### config.mk
export PLATFORM = ihp-sg13g2
export DESIGN_NAME = fix_ari_acc
export DESIGN_NICKNAME = d
export VERILOG_FILES = /design/src/rtl/fix_ari_acc.sv
export SDC_FILE = /design/constraint.sdc
export NUM_CORES = 1
export LEC_CHECK = 0
export BUFFER_PORTS_ARGS = -buffer_cell sg13g2_buf_2
export CAP_MARGIN = 20
export CORE_UTILIZATION = 27
export DETAILED_ROUTE_END_ITERATION = 12
export PLACE_DENSITY_LB_ADDON = 0.3
export SYNTH_ARGS = -nofsm -noshare
export SYNTH_HDL_FRONTEND = slang
export SYNTH_SLANG_ARGS = --single-unit
### constraint.sdc
create_clock -name clk -period 1.5 [get_ports clk]
set_input_delay 0.15 -clock clk [delete_from_list [all_inputs] [get_ports clk]]
set_output_delay 0.15 -clock clk [all_outputs]
set_load 0.01 [all_outputs]
### src/rtl/fix_ari_acc.sv
// rtl/fix_ari_acc.sv - saturating fixed-point frame accumulator with valid/ready handshakes
module fix_ari_acc #(
  parameter int DATA  = 16,
  parameter int LEN   = 8,
  parameter int CNT_W = 8
) (
  input  logic            clk,
  input  logic            rst_n,
  input  logic            clear,
  input  logic [DATA-1:0] data_in,
  input  logic            in_valid,
  output logic            in_ready,
  output logic [DATA-1:0] data_out,
  output logic            out_valid,
  input  logic            out_ready,
  output logic            sat_flag
);

  localparam logic [0:0] ST_ACC  = 1'b0;
  localparam logic [0:0] ST_DONE = 1'b1;

  localparam logic [DATA-1:0]  VAL_MIN  = {1'b1, {(DATA-1){1'b0}}};
  localparam logic [DATA-1:0]  VAL_MAX  = {1'b0, {(DATA-1){1'b1}}};
  localparam logic [CNT_W-1:0] CNT_LAST = CNT_W'(LEN - 1);

  logic [0:0]       state_q,     state_d;
  logic [DATA-1:0]  acc_q,       acc_d;
  logic [CNT_W-1:0] count_q,     count_d;
  logic [DATA-1:0]  data_out_q,  data_out_d;
  logic             out_valid_q, out_valid_d;
  logic             sat_q,       sat_d;

  logic [DATA:0]    sum_mid;
  logic [DATA-1:0]  acc_next;
  logic             step_sat;
  logic             accept;

  // One extra bit of headroom: the sum overflowed exactly when the two top bits disagree,
  // and the extended sign bit tells which rail to clamp to.
  always_comb begin
    sum_mid  = {acc_q[DATA-1], acc_q} + {data_in[DATA-1], data_in};
    step_sat = sum_mid[DATA] ^ sum_mid[DATA-1];
    if (step_sat) begin
      acc_next = sum_mid[DATA] ? VAL_MIN : VAL_MAX;
    end else begin
      acc_next = sum_mid[DATA-1:0];
    end
  end

  // in_ready depends on state only, so there is no path from out_ready or in_valid.
  assign in_ready  = (state_q == ST_ACC);
  assign accept    = in_valid & in_ready;
  assign data_out  = data_out_q;
  assign out_valid = out_valid_q;
  assign sat_flag  = sat_q;

  // Next-state logic; clear overrides any accept or output handshake in the same cycle.
  always_comb begin
    state_d     = state_q;
    acc_d       = acc_q;
    count_d     = count_q;
    data_out_d  = data_out_q;
    out_valid_d = out_valid_q;
    sat_d       = sat_q;
    if (clear) begin
      state_d     = ST_ACC;
      acc_d       = '0;
      count_d     = '0;
      out_valid_d = 1'b0;
      sat_d       = 1'b0;
    end else begin
      case (state_q)
        ST_ACC: begin
          if (accept) begin
            acc_d = acc_next;
            sat_d = sat_q | step_sat;
            if (count_q == CNT_LAST) begin
              data_out_d  = acc_next;
              out_valid_d = 1'b1;
              state_d     = ST_DONE;
              count_d     = '0;
            end else begin
              count_d = count_q + CNT_W'(1);
            end
          end
        end
        default: begin
          // Result held until taken; the handshake cycle never consumes a sample.
          if (out_ready) begin
            out_valid_d = 1'b0;
            acc_d       = '0;
            sat_d       = 1'b0;
            state_d     = ST_ACC;
          end
        end
      endcase
    end
  end

  // State registers with asynchronous reset.
  always_ff @(posedge clk or negedge rst_n) begin
    if (!rst_n) begin
      state_q     <= ST_ACC;
      acc_q       <= '0;
      count_q     <= '0;
      data_out_q  <= '0;
      out_valid_q <= 1'b0;
      sat_q       <= 1'b0;
    end else begin
      state_q     <= state_d;
      acc_q       <= acc_d;
      count_q     <= count_d;
      data_out_q  <= data_out_d;
      out_valid_q <= out_valid_d;
      sat_q       <= sat_d;
    end
  end

endmodule

Word level (Yosys, flattened, before mapping):

Index checks and enable logic that the tools add are counted.

* logic and storage cells: 46
* output and inout bits: 19
* register bits after elaboration: 43
* bits of input ports: 21

* add/subtract/negate cells: 2
* bitwise gates (word level): 5
* equality and inequality tests: 3
* mux-type cells: 23
* reductions and logical operators: 7

Operator list (count)
* 2-to-1 mux 16 bit: 6
* 2-to-1 mux 8 bit: 4
* adder 16 x 16 -> 17 bit: 1
* 2-to-1 mux 1 bit: 13
* adder 8 x 1 -> 8 bit, second input constant: 1
* equality test 8 x 3 -> 1 bit, second input constant: 1
* nonzero test 3 bit: 2
* AND reduction 2 bit: 2
* AND reduction 4 bit: 1
* inequality test 3 bit, second input constant: 1
* AND reduction 3 bit: 1
* inequality test 2 bit, second input constant: 1
* inverter 1 bit: 2
* nonzero test 2 bit: 1
* AND 1 bit: 1
* OR 1 bit: 1
* XOR 1 bit: 1

Logic depth before layout (Yosys ltp):

Gate-level depths: netlist of the first run.

* depth in word-level cells: 6
* gate-level depth with buffers: 12
* gate-level depth less buffers: 9

Least setup slack after synthesis of the first run:

OpenSTA, ideal clock, no wires.

* path type: reg-to-reg
* from: reg acc_q[1]
* to: reg acc_q[12]
* library setup time: 0.128 ns
* clock period less this slack: 1.564 ns
* data arrival time: 1.435 ns
* path slack: -0.064 ns
* data required time: 1.372 ns
* cell stages (with the launch flop): 12
* path buffers: 2
* cell sequence: dfrbpq_1 > a22oi_1 > nor4_2 > nor2_2 > a221oi_1 > o21ai_1 > and3_1 > buf_4 > nor4_2 > buf_8 > a21oi_1 > o21ai_1

* word-level cells in the longest chain between the ends: 6
* elaborated cells between the ends (all ways): 7
* classes of those cells: add/sub: 1; mux: 5; bitwise: 1

Ends and longest elaborated chain
* from (decl): line 27 `logic [DATA-1:0] acc_q, acc_d;`
* from (signal assigned): line 104 `acc_q <= '0;`
* from (signal assigned): line 111 `acc_q <= acc_d;`
* adder 16 x 16 -> 17 bit (*): line 41 `sum_mid = {acc_q[DATA-1], acc_q} + {data_in[DATA-1], data_in};`
* 2-to-1 mux 16 bit / XOR 1 bit (equally long branches): line 44, 42
* 2-to-1 mux 16 bit (*): line 43 `if (step_sat) begin`
* 2-to-1 mux 16 bit (*): line 74 `if (accept) begin`
* 2-to-1 mux 16 bit (*): line 72 `case (state_q)`
* 2-to-1 mux 16 bit (*): line 65 `if (clear) begin`

Every way passes the cells marked *; elsewhere a longest branch is shown, timed or not. The select of a mux whose other input is x is not followed.
A chain may end at the register's enable or synchronous reset.

Worst setup path after layout of the first run:

* from: reg acc_q[8]
* to: reg data_out_q[1], in the netlist data_out[1]

* word-level cells in the longest chain between the ends: 3
* elaborated cells between the ends (all ways): 4
* classes of those cells: add/sub: 1; mux: 2; bitwise: 1

Ends and longest elaborated chain
* adder 16 x 16 -> 17 bit (*): line 41
* 2-to-1 mux 16 bit / XOR 1 bit (equally long branches): line 44, 42
* 2-to-1 mux 16 bit (*): line 43
* to (signal assigned): line 113 `data_out_q <= data_out_d;`
* to (decl): line 29 `logic [DATA-1:0] data_out_q, data_out_d;`

Every way passes the cells marked *; elsewhere a longest branch is shown, timed or not.

==> results.sh, run 1 <==
export IMPL_status="complete, but fails checks"
export IMPL_violations="setup timing"
export IMPL_finalSetupViolations=33
export IMPL_critPathRequiredTime_ns=1.60
export IMPL_grt_max_degree=9
export IMPL_cpPeakStageDelay_ns=0.21
export IMPL_grt_pass1_vias=2857
export IMPL_synth_seq_cells=43
export IMPL_syn_area_mm2=0.00506
export IMPL_synth_nets=366
export IMPL_worst_pin_slew_ns=0.263
export IMPL_die_width_um=172
export IMPL_synth_xor_area_share_pct=8.61
export IMPL_synth_top_area_share_pct=41.6
export IMPL_utilization_pct=35.5
export IMPL_drtPass1Iterations=4
export IMPL_io_pins=40
export IMPL_yosys_most_used_dff="dfrbpq_1"
export IMPL_initial_core_util_pct=28.1
export IMPL_synth_cells=345
export IMPL_die_h_um=172
export IMPL_routed_wl_metal4_um=323
export IMPL_cts_hold_buffers=0
export IMPL_startpoint_type="flop"
export IMPL_fin_crit_ns=1.67
export IMPL_synth_compound_area_share_pct=18.0
export IMPL_routed_wl_metal3_mm=5.18
export IMPL_ant_nets=0
export IMPL_htreeDepth=3
export IMPL_area_growth_pct=26.4
export IMPL_maxSlewHeadroom_pct=89.5
export IMPL_drcViolationCount=0
export IMPL_fill_cells=1225
export IMPL_yosys_mux_area_fraction_pct=1.08
export IMPL_crit_arrival_ns=1.77
export IMPL_power_frac_comb_pct=27.6
export IMPL_tap_cell_count=0
export IMPL_final_area_mm2=0.00640
export IMPL_setup_slack_ns=-0.167
export IMPL_clock_sinks=43
export IMPL_synth_area_leaders="dfrbpq_1, o21ai_1, xnor2_1"
export IMPL_hold_class="in2reg"
export IMPL_grt_setup_unrepaired="true"
export IMPL_yosysTopAreaCell="dfrbpq_1"
export IMPL_seq_power_share_pct=55.1
export IMPL_synth_common_cells="dfrbpq_1, nand2_1, o21ai_1"
export IMPL_antenna_found_initial=0
export IMPL_path_cells="a22oi_1, nand4_1, a21oi_2, a221oi_1, buf_2, buf_1, o21ai_1, and3_2, buf_1, nor3_2, nor2_2, buf_8, a22oi_1"
export IMPL_core_mm2=0.0180
export IMPL_cts_root_buf="buf_4"
export IMPL_slew_viol_final=0
export IMPL_synth_cell_type_count=35
export IMPL_cp_slowest_cell="and3_2"
export IMPL_ys_seq_area_share_pct=41.6
export IMPL_io_buffers=39
export IMPL_synth_comb_area_leader="simple AND/OR/NAND/NOR gates"
export IMPL_whs_ns=0.102
export IMPL_cts_tree="built"
export IMPL_grt_pass1_wl_mm=17.7
export IMPL_drv_fanout=0
export IMPL_clkLatencyLatePin_ns=0.23
export IMPL_cp_end_kind="flop"
export IMPL_layout_nets=493
export IMPL_swShare_pct=25.8
export IMPL_clockPowerShare_pct=17.3
export IMPL_clkTransAtPathRegs_ns=0.05
export IMPL_fin_worst_skew_ns=0.00839
export IMPL_internal_power_mw=2.26
export IMPL_drive_gt1_share_pct=22.6
export IMPL_power_switching_mw=0.787
export IMPL_gp_congestion=0.488
export IMPL_period_share_pct=111
export IMPL_drt_iter0_drc=206
export IMPL_vdd_drop_max_uv=5110
export IMPL_syn_avg_cell_area_um2=14.7
export IMPL_drv_cap=0
export IMPL_top_layer_used="Metal4"
export IMPL_p_leak_nw=753
export IMPL_vias=2811
export IMPL_n_antenna_cell=0
export IMPL_routedLengthmetal2_mm=5.74
export IMPL_grt_overflow=0
export IMPL_cts_buffer_depth=2
export IMPL_dpl_hpwl_mm=8.53
export IMPL_post_drt_wl_per_cell_um=23.6
export IMPL_p_per_area_mw_per_mm2=476
export IMPL_place_area_mm2=0.00580
export IMPL_yosysMostFrequentCell="dfrbpq_1"
export IMPL_critPathMaxFanout=7
export IMPL_wirelength_mm=11.2
export IMPL_ys_warn_count=1
export IMPL_max_freq_mhz=600
export IMPL_routed_via_density=5.89
export IMPL_path_class="reg2reg"
export IMPL_die_area_mm2=0.0295
export IMPL_fp_row_count=35
export IMPL_finalHoldViolations=0
export IMPL_power_mw=3.05
export IMPL_track_usage_pct=5.23
export IMPL_cts_inserted_buffers=9
export IMPL_synth_simple_area_share_pct=24.9
area by class of cell:
type / count / area (µm²) / share of cell area (%)
Multi-Input combinational cell: 264 / 2790 / 43.7
Sequential cell: 43 / 2120 / 33.1
Timing Repair Buffer: 130 / 1180 / 18.5
Clock buffer: 11 / 145 / 2.27
Inverter: 24 / 131 / 2.04
Clock inverter: 5 / 27.2 / 0.425
kinds of logic (layout without fill, tap and decap cells):
group,after synthesis,after routing
AO/OA/AOI/OAI,89,89
multiplexers,3,3
flip-flops,43,43
AND/OR/NAND/NOR,142,142
XOR/XNOR,30,30
buffers and inverters,38,170
layer usage:
| metal | GRT usage [%] | up-vias |
|---|---|---|
| Metal1 | - | 1489 |
| Metal2 | 12.4 | 1269 |
| Metal3 | 8.90 | 53 |
| Metal4 | 0 | 0 |
| Metal5 | 0 | - |
power groups by stage:
stage	Clock [mW]	Sequential [mW]	Combinational, mW
2_1_floorplan	0	1.69	0.478
3_3_place_gp	0	1.69	0.685
3_5_place_dp	0	1.69	0.689
4_1_cts	0.545	1.68	0.777
5_1_grt	0.599	1.69	0.924
6_report	0.529	1.68	0.840
worst max-delay path: cells and delay by family, from the launching register on:
kind,cells,cell delay (ns)
flip-flops,1,0.20
AND/OR/NAND/NOR,4,0.51
AO/OA/AOI/OAI,5,0.43
buffers and inverters,4,0.39
cell usage in the layout, fill, tap and decap left out:
master,count
buf_1,75
buf_2,47
dfrbpq_1,37
o21ai_1,31
inv_1,29
nor2_1,29
nand2_1,24
xnor2_1,19
a22oi_1,16
a21oi_1,15
nand3_1,13
a21oi_2,13
nand2_2,12
and2_1,11
xor2_1,11
nor2b_1,10
buf_4,10
a221oi_1,9
buf_8,9
nor3_1,7
or2_1,6
nand2b_1,6
dfrbpq_2,6
nand4_1,5
a21o_1,5
or4_1,3
nor4_2,3
nor3_2,3
mux2_1,3
nor2_2,2
and4_1,1
nor2b_2,1
and3_1,1
and3_2,1
and2_2,1
or3_1,1
nand3b_1,1
nor4_1,1
registers in the layout, summed over array words and instances, names as in the netlist:
register	count
acc_q	16
data_out	16
count_q	8
out_valid	1
sat_flag	1
state_q	1
path summary, 6_finish.rpt:
| check | slack (ns) | cells after the start | end | from |
|---|---|---|---|---|
| min reg2reg | 0.30 | 2 | data_out[3] | data_out[3] |
| min in group asynchronous | 0.16 | 1 | data_out[8] | rst_n |
| max in group asynchronous | 0.88 | 3 | acc_q[7] | rst_n |
| min | 0.10 | 2 | count_q[0] | clear |
| max | -0.17 | 13 | data_out[1] | acc_q[8] |
| max reg2reg | -0.17 | 13 | data_out[1] | acc_q[8] |
repair_timing:
action,4_1_cts,5_1_grt
resized for setup,34,9
gates cloned,0,0
pin swaps,25,16
endpoints found under the setup margin,33,33
setup buffers,11,11
metrics by stage:
step | setup TNS, ns | worst slack (ns) | cells
after CTS | -1.63 | -0.0989 | 466
final | -4.75 | -0.167 | 477
after global placement | -3.40 | -0.194 | 440
after detailed placement | -3.58 | -0.206 | 440
after global routing | -8.33 | -0.289 | 477
after floorplan | -0.365 | -0.0341 | 345
No activity file was read; power rests on OpenSTA's default activity.
==> run 2, diff against run 1 <==
Settings changed: ABC_AREA from default to 1.
Clock period 1.5 ns to 2.1 ns, I/O delays scaled along.
==> run 2 against run 1 <==
The run now ends clean. Power fell by 37%. Utilization fell by 3.6 points. Clock skew rose by 0.0023 ns. Largest power group unchanged. Highest routed layer unchanged.
==> results.sh, run 2 <==
export IMPL_initial_core_util_pct=27.6
export IMPL_syn_avg_cell_area_um2=13.7
export IMPL_cts_tree="built"
export IMPL_grt_pass1_vias=2284
export IMPL_core_mm2=0.0167
export IMPL_cts_buffer_depth=2
export IMPL_yosys_most_used_dff="dfrbpq_1"
export IMPL_top_usage_layer="Metal2"
export IMPL_synth_seq_cells=43
export IMPL_yosysTopAreaCell="dfrbpq_1"
export IMPL_drive_gt1_share_pct=24.0
export IMPL_die_h_um=166
export IMPL_ys_warn_count=1
export IMPL_yosysMostFrequentCell="nand2_1"
export IMPL_synth_cells=336
export IMPL_fin_worst_skew_ns=0.0107
export IMPL_ant_nets=0
export IMPL_path_cells="nand2_2, o21ai_1, nand2_2, nand3_1, nand3_1, nand2_2, nand2_2, nand2_2, nand3_1, nand2_1, nand3_1, nand2_2, nand3_1, nand2_1, nand3_1, nand2b_2, nand3_1, buf_4, nand2_2, a21oi_2, nor2_2"
export IMPL_critPathMaxFanout=8
export IMPL_grtUsagemetal3_pct=7.09
export IMPL_layout_commonest_cell="nand2_1"
export IMPL_fp_row_count=34
export IMPL_max_freq_mhz=507
export IMPL_track_usage_pct=4.50
export IMPL_critPathRequiredTime_ns=2.21
export IMPL_io_pins=40
export IMPL_grt_pass1_wl_mm=14.0
export IMPL_clkTransAtPathRegs_ns=0.05
export IMPL_drtPass1Iterations=4
export IMPL_vdd_drop_max_uv=7070
export IMPL_cp_end_kind="flop"
export IMPL_whs_ns=0.129
export IMPL_multi_input_area_mm2=0.00228
export IMPL_finalSetupViolations=0
export IMPL_path_class="reg2reg"
export IMPL_layout_nets=435
export IMPL_synth_common_cells="nand2_1, dfrbpq_1, nand2_2"
export IMPL_crit_family="simple AND/OR/NAND/NOR gates"
export IMPL_synth_area_leaders="dfrbpq_1, nand2_1, nand2_2"
export IMPL_gp_congestion=0.463
export IMPL_syn_area_mm2=0.00461
export IMPL_instances_no_fill=417
export IMPL_place_inst=391
export IMPL_startpoint_type="flop"
export IMPL_cts_root_buf="buf_4"
export IMPL_die_area_mm2=0.0275
export IMPL_critPathBufInv=1
export IMPL_die_width_um=166
export IMPL_min_path_cells=2
export IMPL_globalRoutemetal4Util_pct=0
export IMPL_finalHoldViolations=0
export IMPL_drt_iter0_drc=88
export IMPL_synth_cell_type_count=23
export IMPL_fin_crit_ns=1.97
export IMPL_worst_pin_slew_ns=0.257
export IMPL_post_drt_wl_per_cell_um=20.8
export IMPL_clock_sinks=43
export IMPL_p_leak_nw=729
export IMPL_maxSlewHeadroom_pct=89.8
export IMPL_synth_top_area_share_pct=45.7
export IMPL_mostFrequentLayoutCells="nand2_1, dfrbpq_1, buf_2"
export IMPL_slew_viol_final=0
export IMPL_grt_overflow=0
export IMPL_period_share_pct=94.0
export IMPL_fill_cells=1141
export IMPL_tap_cell_count=0
export IMPL_htreeDepth=3
export IMPL_vias=2126
export IMPL_grt_setup_unrepaired="true"
export IMPL_setup_slack_ns=0.127
export IMPL_io_buffers=39
export IMPL_status="complete, no violations"
export IMPL_crit_arrival_ns=2.09
export IMPL_antenna_found_initial=0
export IMPL_drv_cap=0
export IMPL_routed_via_density=5.10
export IMPL_ff_latch_area_mm2=0.00211
export IMPL_crit_cells=21
export IMPL_clkLatencyLatePin_ns=0.24
export IMPL_cts_inserted_buffers=9
export IMPL_grtUsagemetal2_pct=11.4
export IMPL_synth_nets=357
export IMPL_wirelength_mm=8.68
export IMPL_area_growth_pct=15.7
export IMPL_drcViolationCount=0
export IMPL_drv_fanout=0
export IMPL_hold_class="in2reg"
export IMPL_cp_slowest_cell="dfrbpq_2"
export IMPL_r2r_cells=21
export IMPL_grt_max_degree=9
export IMPL_dpl_hpwl_mm=6.80
export IMPL_cpPeakStageDelay_ns=0.19
export IMPL_ys_seq_area_share_pct=45.7
export IMPL_n_antenna_cell=0
export IMPL_p_per_area_mw_per_mm2=358
export IMPL_pre_cts_slack_ns=0.0171
-- run 2: cell types whose count changed in the layout (fill, tap and decap cells not counted), moves of 10 or more --
cell,before,now
and2_1,11,1
buf_1,75,30
a21oi_1,15,3
o21ai_1,31,11
nor2_1,29,13
a22oi_1,16,0
nand2_2,12,38
nand2_1,24,135
a21oi_2,13,2
-- run 2: layout make-up --
type	instances	area share, %
clock buffers	9	2.45
clock inverters	5	0.510
inverters	26	2.65
multi-input cells	260	42.8
flip-flops and latches	43	39.6
repair buffers	74	12.0
-- run 2: path summary, 6_finish.rpt --
path                              to  slack (ns)       from
max reg2reg                 sat_flag        0.13   acc_q[0]
min in group asynchronous   acc_q[9]        0.20      rst_n
min reg2reg                 sat_flag        0.30   sat_flag
max                         sat_flag        0.13   acc_q[0]
max in group asynchronous  out_valid        1.38      rst_n
min                          state_q        0.13  out_ready
-- run 2: power by group --
group | internal (mW) | total (mW) | switching, mW
clock | 0.165 | 0.368 | 0.202
combinational | 0.150 | 0.352 | 0.202
sequential | 1.17 | 1.19 | 0.0220
total | 1.48 | 1.91 | 0.427
-- run 2: per-layer routing --
layer,share of wire (%),routed length [µm]
Metal4,0.67,58
Metal2,56,4880
Metal5,0,0
Metal3,43,3750
-- run 2: cells by family after synthesis --
logic type             share of synthesized area (%)
AND/OR/NAND/NOR                                 39.8
flip-flops                                      45.7
XOR/XNOR                                        5.66
AO/OA/AOI/OAI                                   3.15
buffers and inverters                           5.70
-- run 2: timing repair --
action,CTS,global route
setup buffers,0,12
endpoints found under the setup margin,0,33
hold buffers,0,0
resized for setup,0,15
-- run 2: metrics by stage --
stage | util (%) | power [mW] | instance area, µm² | TNS [ns]
6_report | 31.9 | 1.91 | 5330 | 0
5_1_grt | 31.9 | 2.01 | 5330 | -1.64
4_1_cts | 31.1 | 1.90 | 5190 | 0
3_5_place_dp | 30.1 | 1.54 | 5030 | 0
3_3_place_gp | 30.1 | 1.53 | 5030 | 0
2_1_floorplan | - | 1.45 | 4610 | 0
-- run 2: worst register-to-register path, delay by kind of cell, from the launching register on --
family	cells	stage delay, ns
DFF	1	0.19
buffers and inverters	1	0.14
AOI/OAI and AO/OA	2	0.19
and+or+nand+nor	18	1.34
==> run 3, diff against run 2 <==
Settings changed: MAX_ROUTING_LAYER from default to Metal4, PLACE_DENSITY_LB_ADDON 0.3 to 0.12.
==> run 3 against run 2 <==
Cell area up 3.6%. Final cell count up 2.4%. Clock skew down 0.0043 ns. Count of clock-buffer cells in the layout is the same. Global-route usage increased by 1.8 points. Setup slack worse by 0.056 ns. Highest routed layer unchanged. Critical path depth increased by 5. First-iteration DRC count shrank 25%. Critical endpoint is now acc_q[4]. Non-clock buffer count rose by 10.
==> results.sh, run 3 (synthesis gave the netlist of run 2 again) <==
export IMPL_status="complete, no violations"
export IMPL_setup_slack_ns=0.0713
export IMPL_cts_hold_buffers=0
export IMPL_fin_crit_ns=2.03
export IMPL_top_layer_used="Metal4"
export IMPL_grt_setup_unrepaired="true"
export IMPL_critPathMaxFanout=2
export IMPL_max_freq_mhz=493
export IMPL_path_class="reg2reg"
export IMPL_die_area_mm2=0.0275
export IMPL_drtPass1Iterations=6
export IMPL_track_usage_pct=6.29
export IMPL_dpl_hpwl_mm=6.94
export IMPL_gp_congestion=0.581
export IMPL_die_width_um=166
export IMPL_p_per_area_mw_per_mm2=354
export IMPL_grt_overflow=0
export IMPL_grt_max_degree=9
export IMPL_grt_pass1_wl_mm=14.0
export IMPL_layout_nets=445
export IMPL_hold_class="in2reg"
export IMPL_period_share_pct=96.6
export IMPL_startpoint_type="flop"
export IMPL_vdd_drop_max_uv=4150
export IMPL_n_antenna_cell=0
export IMPL_grt_pass1_vias=2328
export IMPL_fin_worst_skew_ns=0.00641
export IMPL_r2r_cells=26
export IMPL_routed_wl_metal3_mm=4.13
export IMPL_routedLengthmetal2_mm=4.82
export IMPL_vias=2182
export IMPL_io_pins=40
export IMPL_routed_wl_metal4_um=32
export IMPL_core_mm2=0.0167
export IMPL_cts_inserted_buffers=9
export IMPL_worst_pin_slew_ns=0.249
export IMPL_wirelength_mm=8.98
export IMPL_fill_cells=1150
export IMPL_fp_row_count=34
export IMPL_cts_root_buf="buf_4"
export IMPL_die_h_um=166
export IMPL_area_growth_pct=19.8
export IMPL_min_path_cells=2
export IMPL_cts_buffer_depth=2
export IMPL_drv_fanout=0
export IMPL_slew_viol_final=0
export IMPL_initial_core_util_pct=27.6
export IMPL_antenna_found_initial=0
export IMPL_io_buffers=39
export IMPL_finalSetupViolations=0
export IMPL_clkTransAtPathRegs_ns=0.05
export IMPL_pre_cts_slack_ns=-0.0398
export IMPL_cts_tree="built"
export IMPL_finalHoldViolations=0
export IMPL_mostFrequentLayoutCells="nand2_1, nand2_2, dfrbpq_1"
export IMPL_drv_cap=0
export IMPL_drcViolationCount=0
export IMPL_cp_end_kind="flop"
export IMPL_power_mw=1.95
export IMPL_ant_nets=0
export IMPL_clkLatencyLatePin_ns=0.24
export IMPL_tap_cell_count=0
export IMPL_clock_sinks=43
export IMPL_layout_commonest_cell="nand2_1"
export IMPL_critPathRequiredTime_ns=2.22
export IMPL_crit_arrival_ns=2.15
export IMPL_routed_via_density=5.11
export IMPL_drt_iter0_drc=66
export IMPL_maxSlewHeadroom_pct=90.1
export IMPL_post_drt_wl_per_cell_um=21.0
export IMPL_drive_gt1_share_pct=28.8
export IMPL_htreeDepth=3
export IMPL_p_leak_nw=717
## run 3: changes by cell type in the layout (fill, tap and decap cells not counted), sizes merged
cell / change
buf: +10
## run 3: worst paths after layout
path | from | to | slack, ns
max reg2reg | acc_q[0] | acc_q[4] | 0.07
min in group asynchronous | rst_n | acc_q[0] | 0.19
min | out_ready | state_q | 0.13
max | acc_q[0] | acc_q[4] | 0.07
min reg2reg | data_out[11] | data_out[11] | 0.30
max in group asynchronous | rst_n | data_out[8] | 1.37
## run 3: power breakdown
group          internal (mW)  switching, mW
clock network          0.165          0.201
logic                  0.175          0.224
registers               1.17         0.0214
total                   1.51          0.447
## run 3: cell type report
class                      count  area [µm²]  area share [%]
clock buffer                   9         131            2.36
clock inverter                 5        27.2           0.493
inverter                      26         142            2.56
multi-input combinational    260        2360            42.7
sequential                    43        2110            38.2
timing repair buffer          84         755            13.7
## run 3: timing repair
action                                  4_1_cts  5_1_grt
endpoints found under the setup margin        0       33
setup buffers                                 0       25
gates resized for setup                       0       36
## run 3: layer usage
metal,up-vias,global-route usage (%)
Metal1,1243,-
Metal2,933,10.9
Metal3,6,7.59
Metal4,0,0
Metal5,-,-
## run 3: worst max-delay path, cell delays in order, from the launching register on
cell      delay [ns]
dfrbpq_2        0.20
nand2_2         0.05
o21ai_1         0.14
nand2_2         0.08
nand3_1         0.06
buf_1           0.07
buf_1           0.06
buf_1           0.06
buf_1           0.06
buf_1           0.06
buf_1           0.07
buf_1           0.06
buf_1           0.06
buf_1           0.07
buf_1           0.06
buf_1           0.06
buf_1           0.07
buf_1           0.07
buf_1           0.06
buf_1           0.06
buf_1           0.07
nand2_2         0.04
xor2_1          0.09
nand2_1         0.08
nand2_2         0.04
nand2_1         0.05
nand2_1         0.04
## run 3: stage by stage
step	cell area (µm²)	hold WS, ns	util, %	cells	TNS [ns]
floorplan	4610	0.280	-	336	0
global placement	5040	0.285	30.2	389	0
detailed placement	5040	0.283	30.2	389	-0.537
CTS	5200	0.110	31.1	403	0
global route	5520	0.110	33.0	427	-2.73
finish	5520	0.128	33.0	427	0
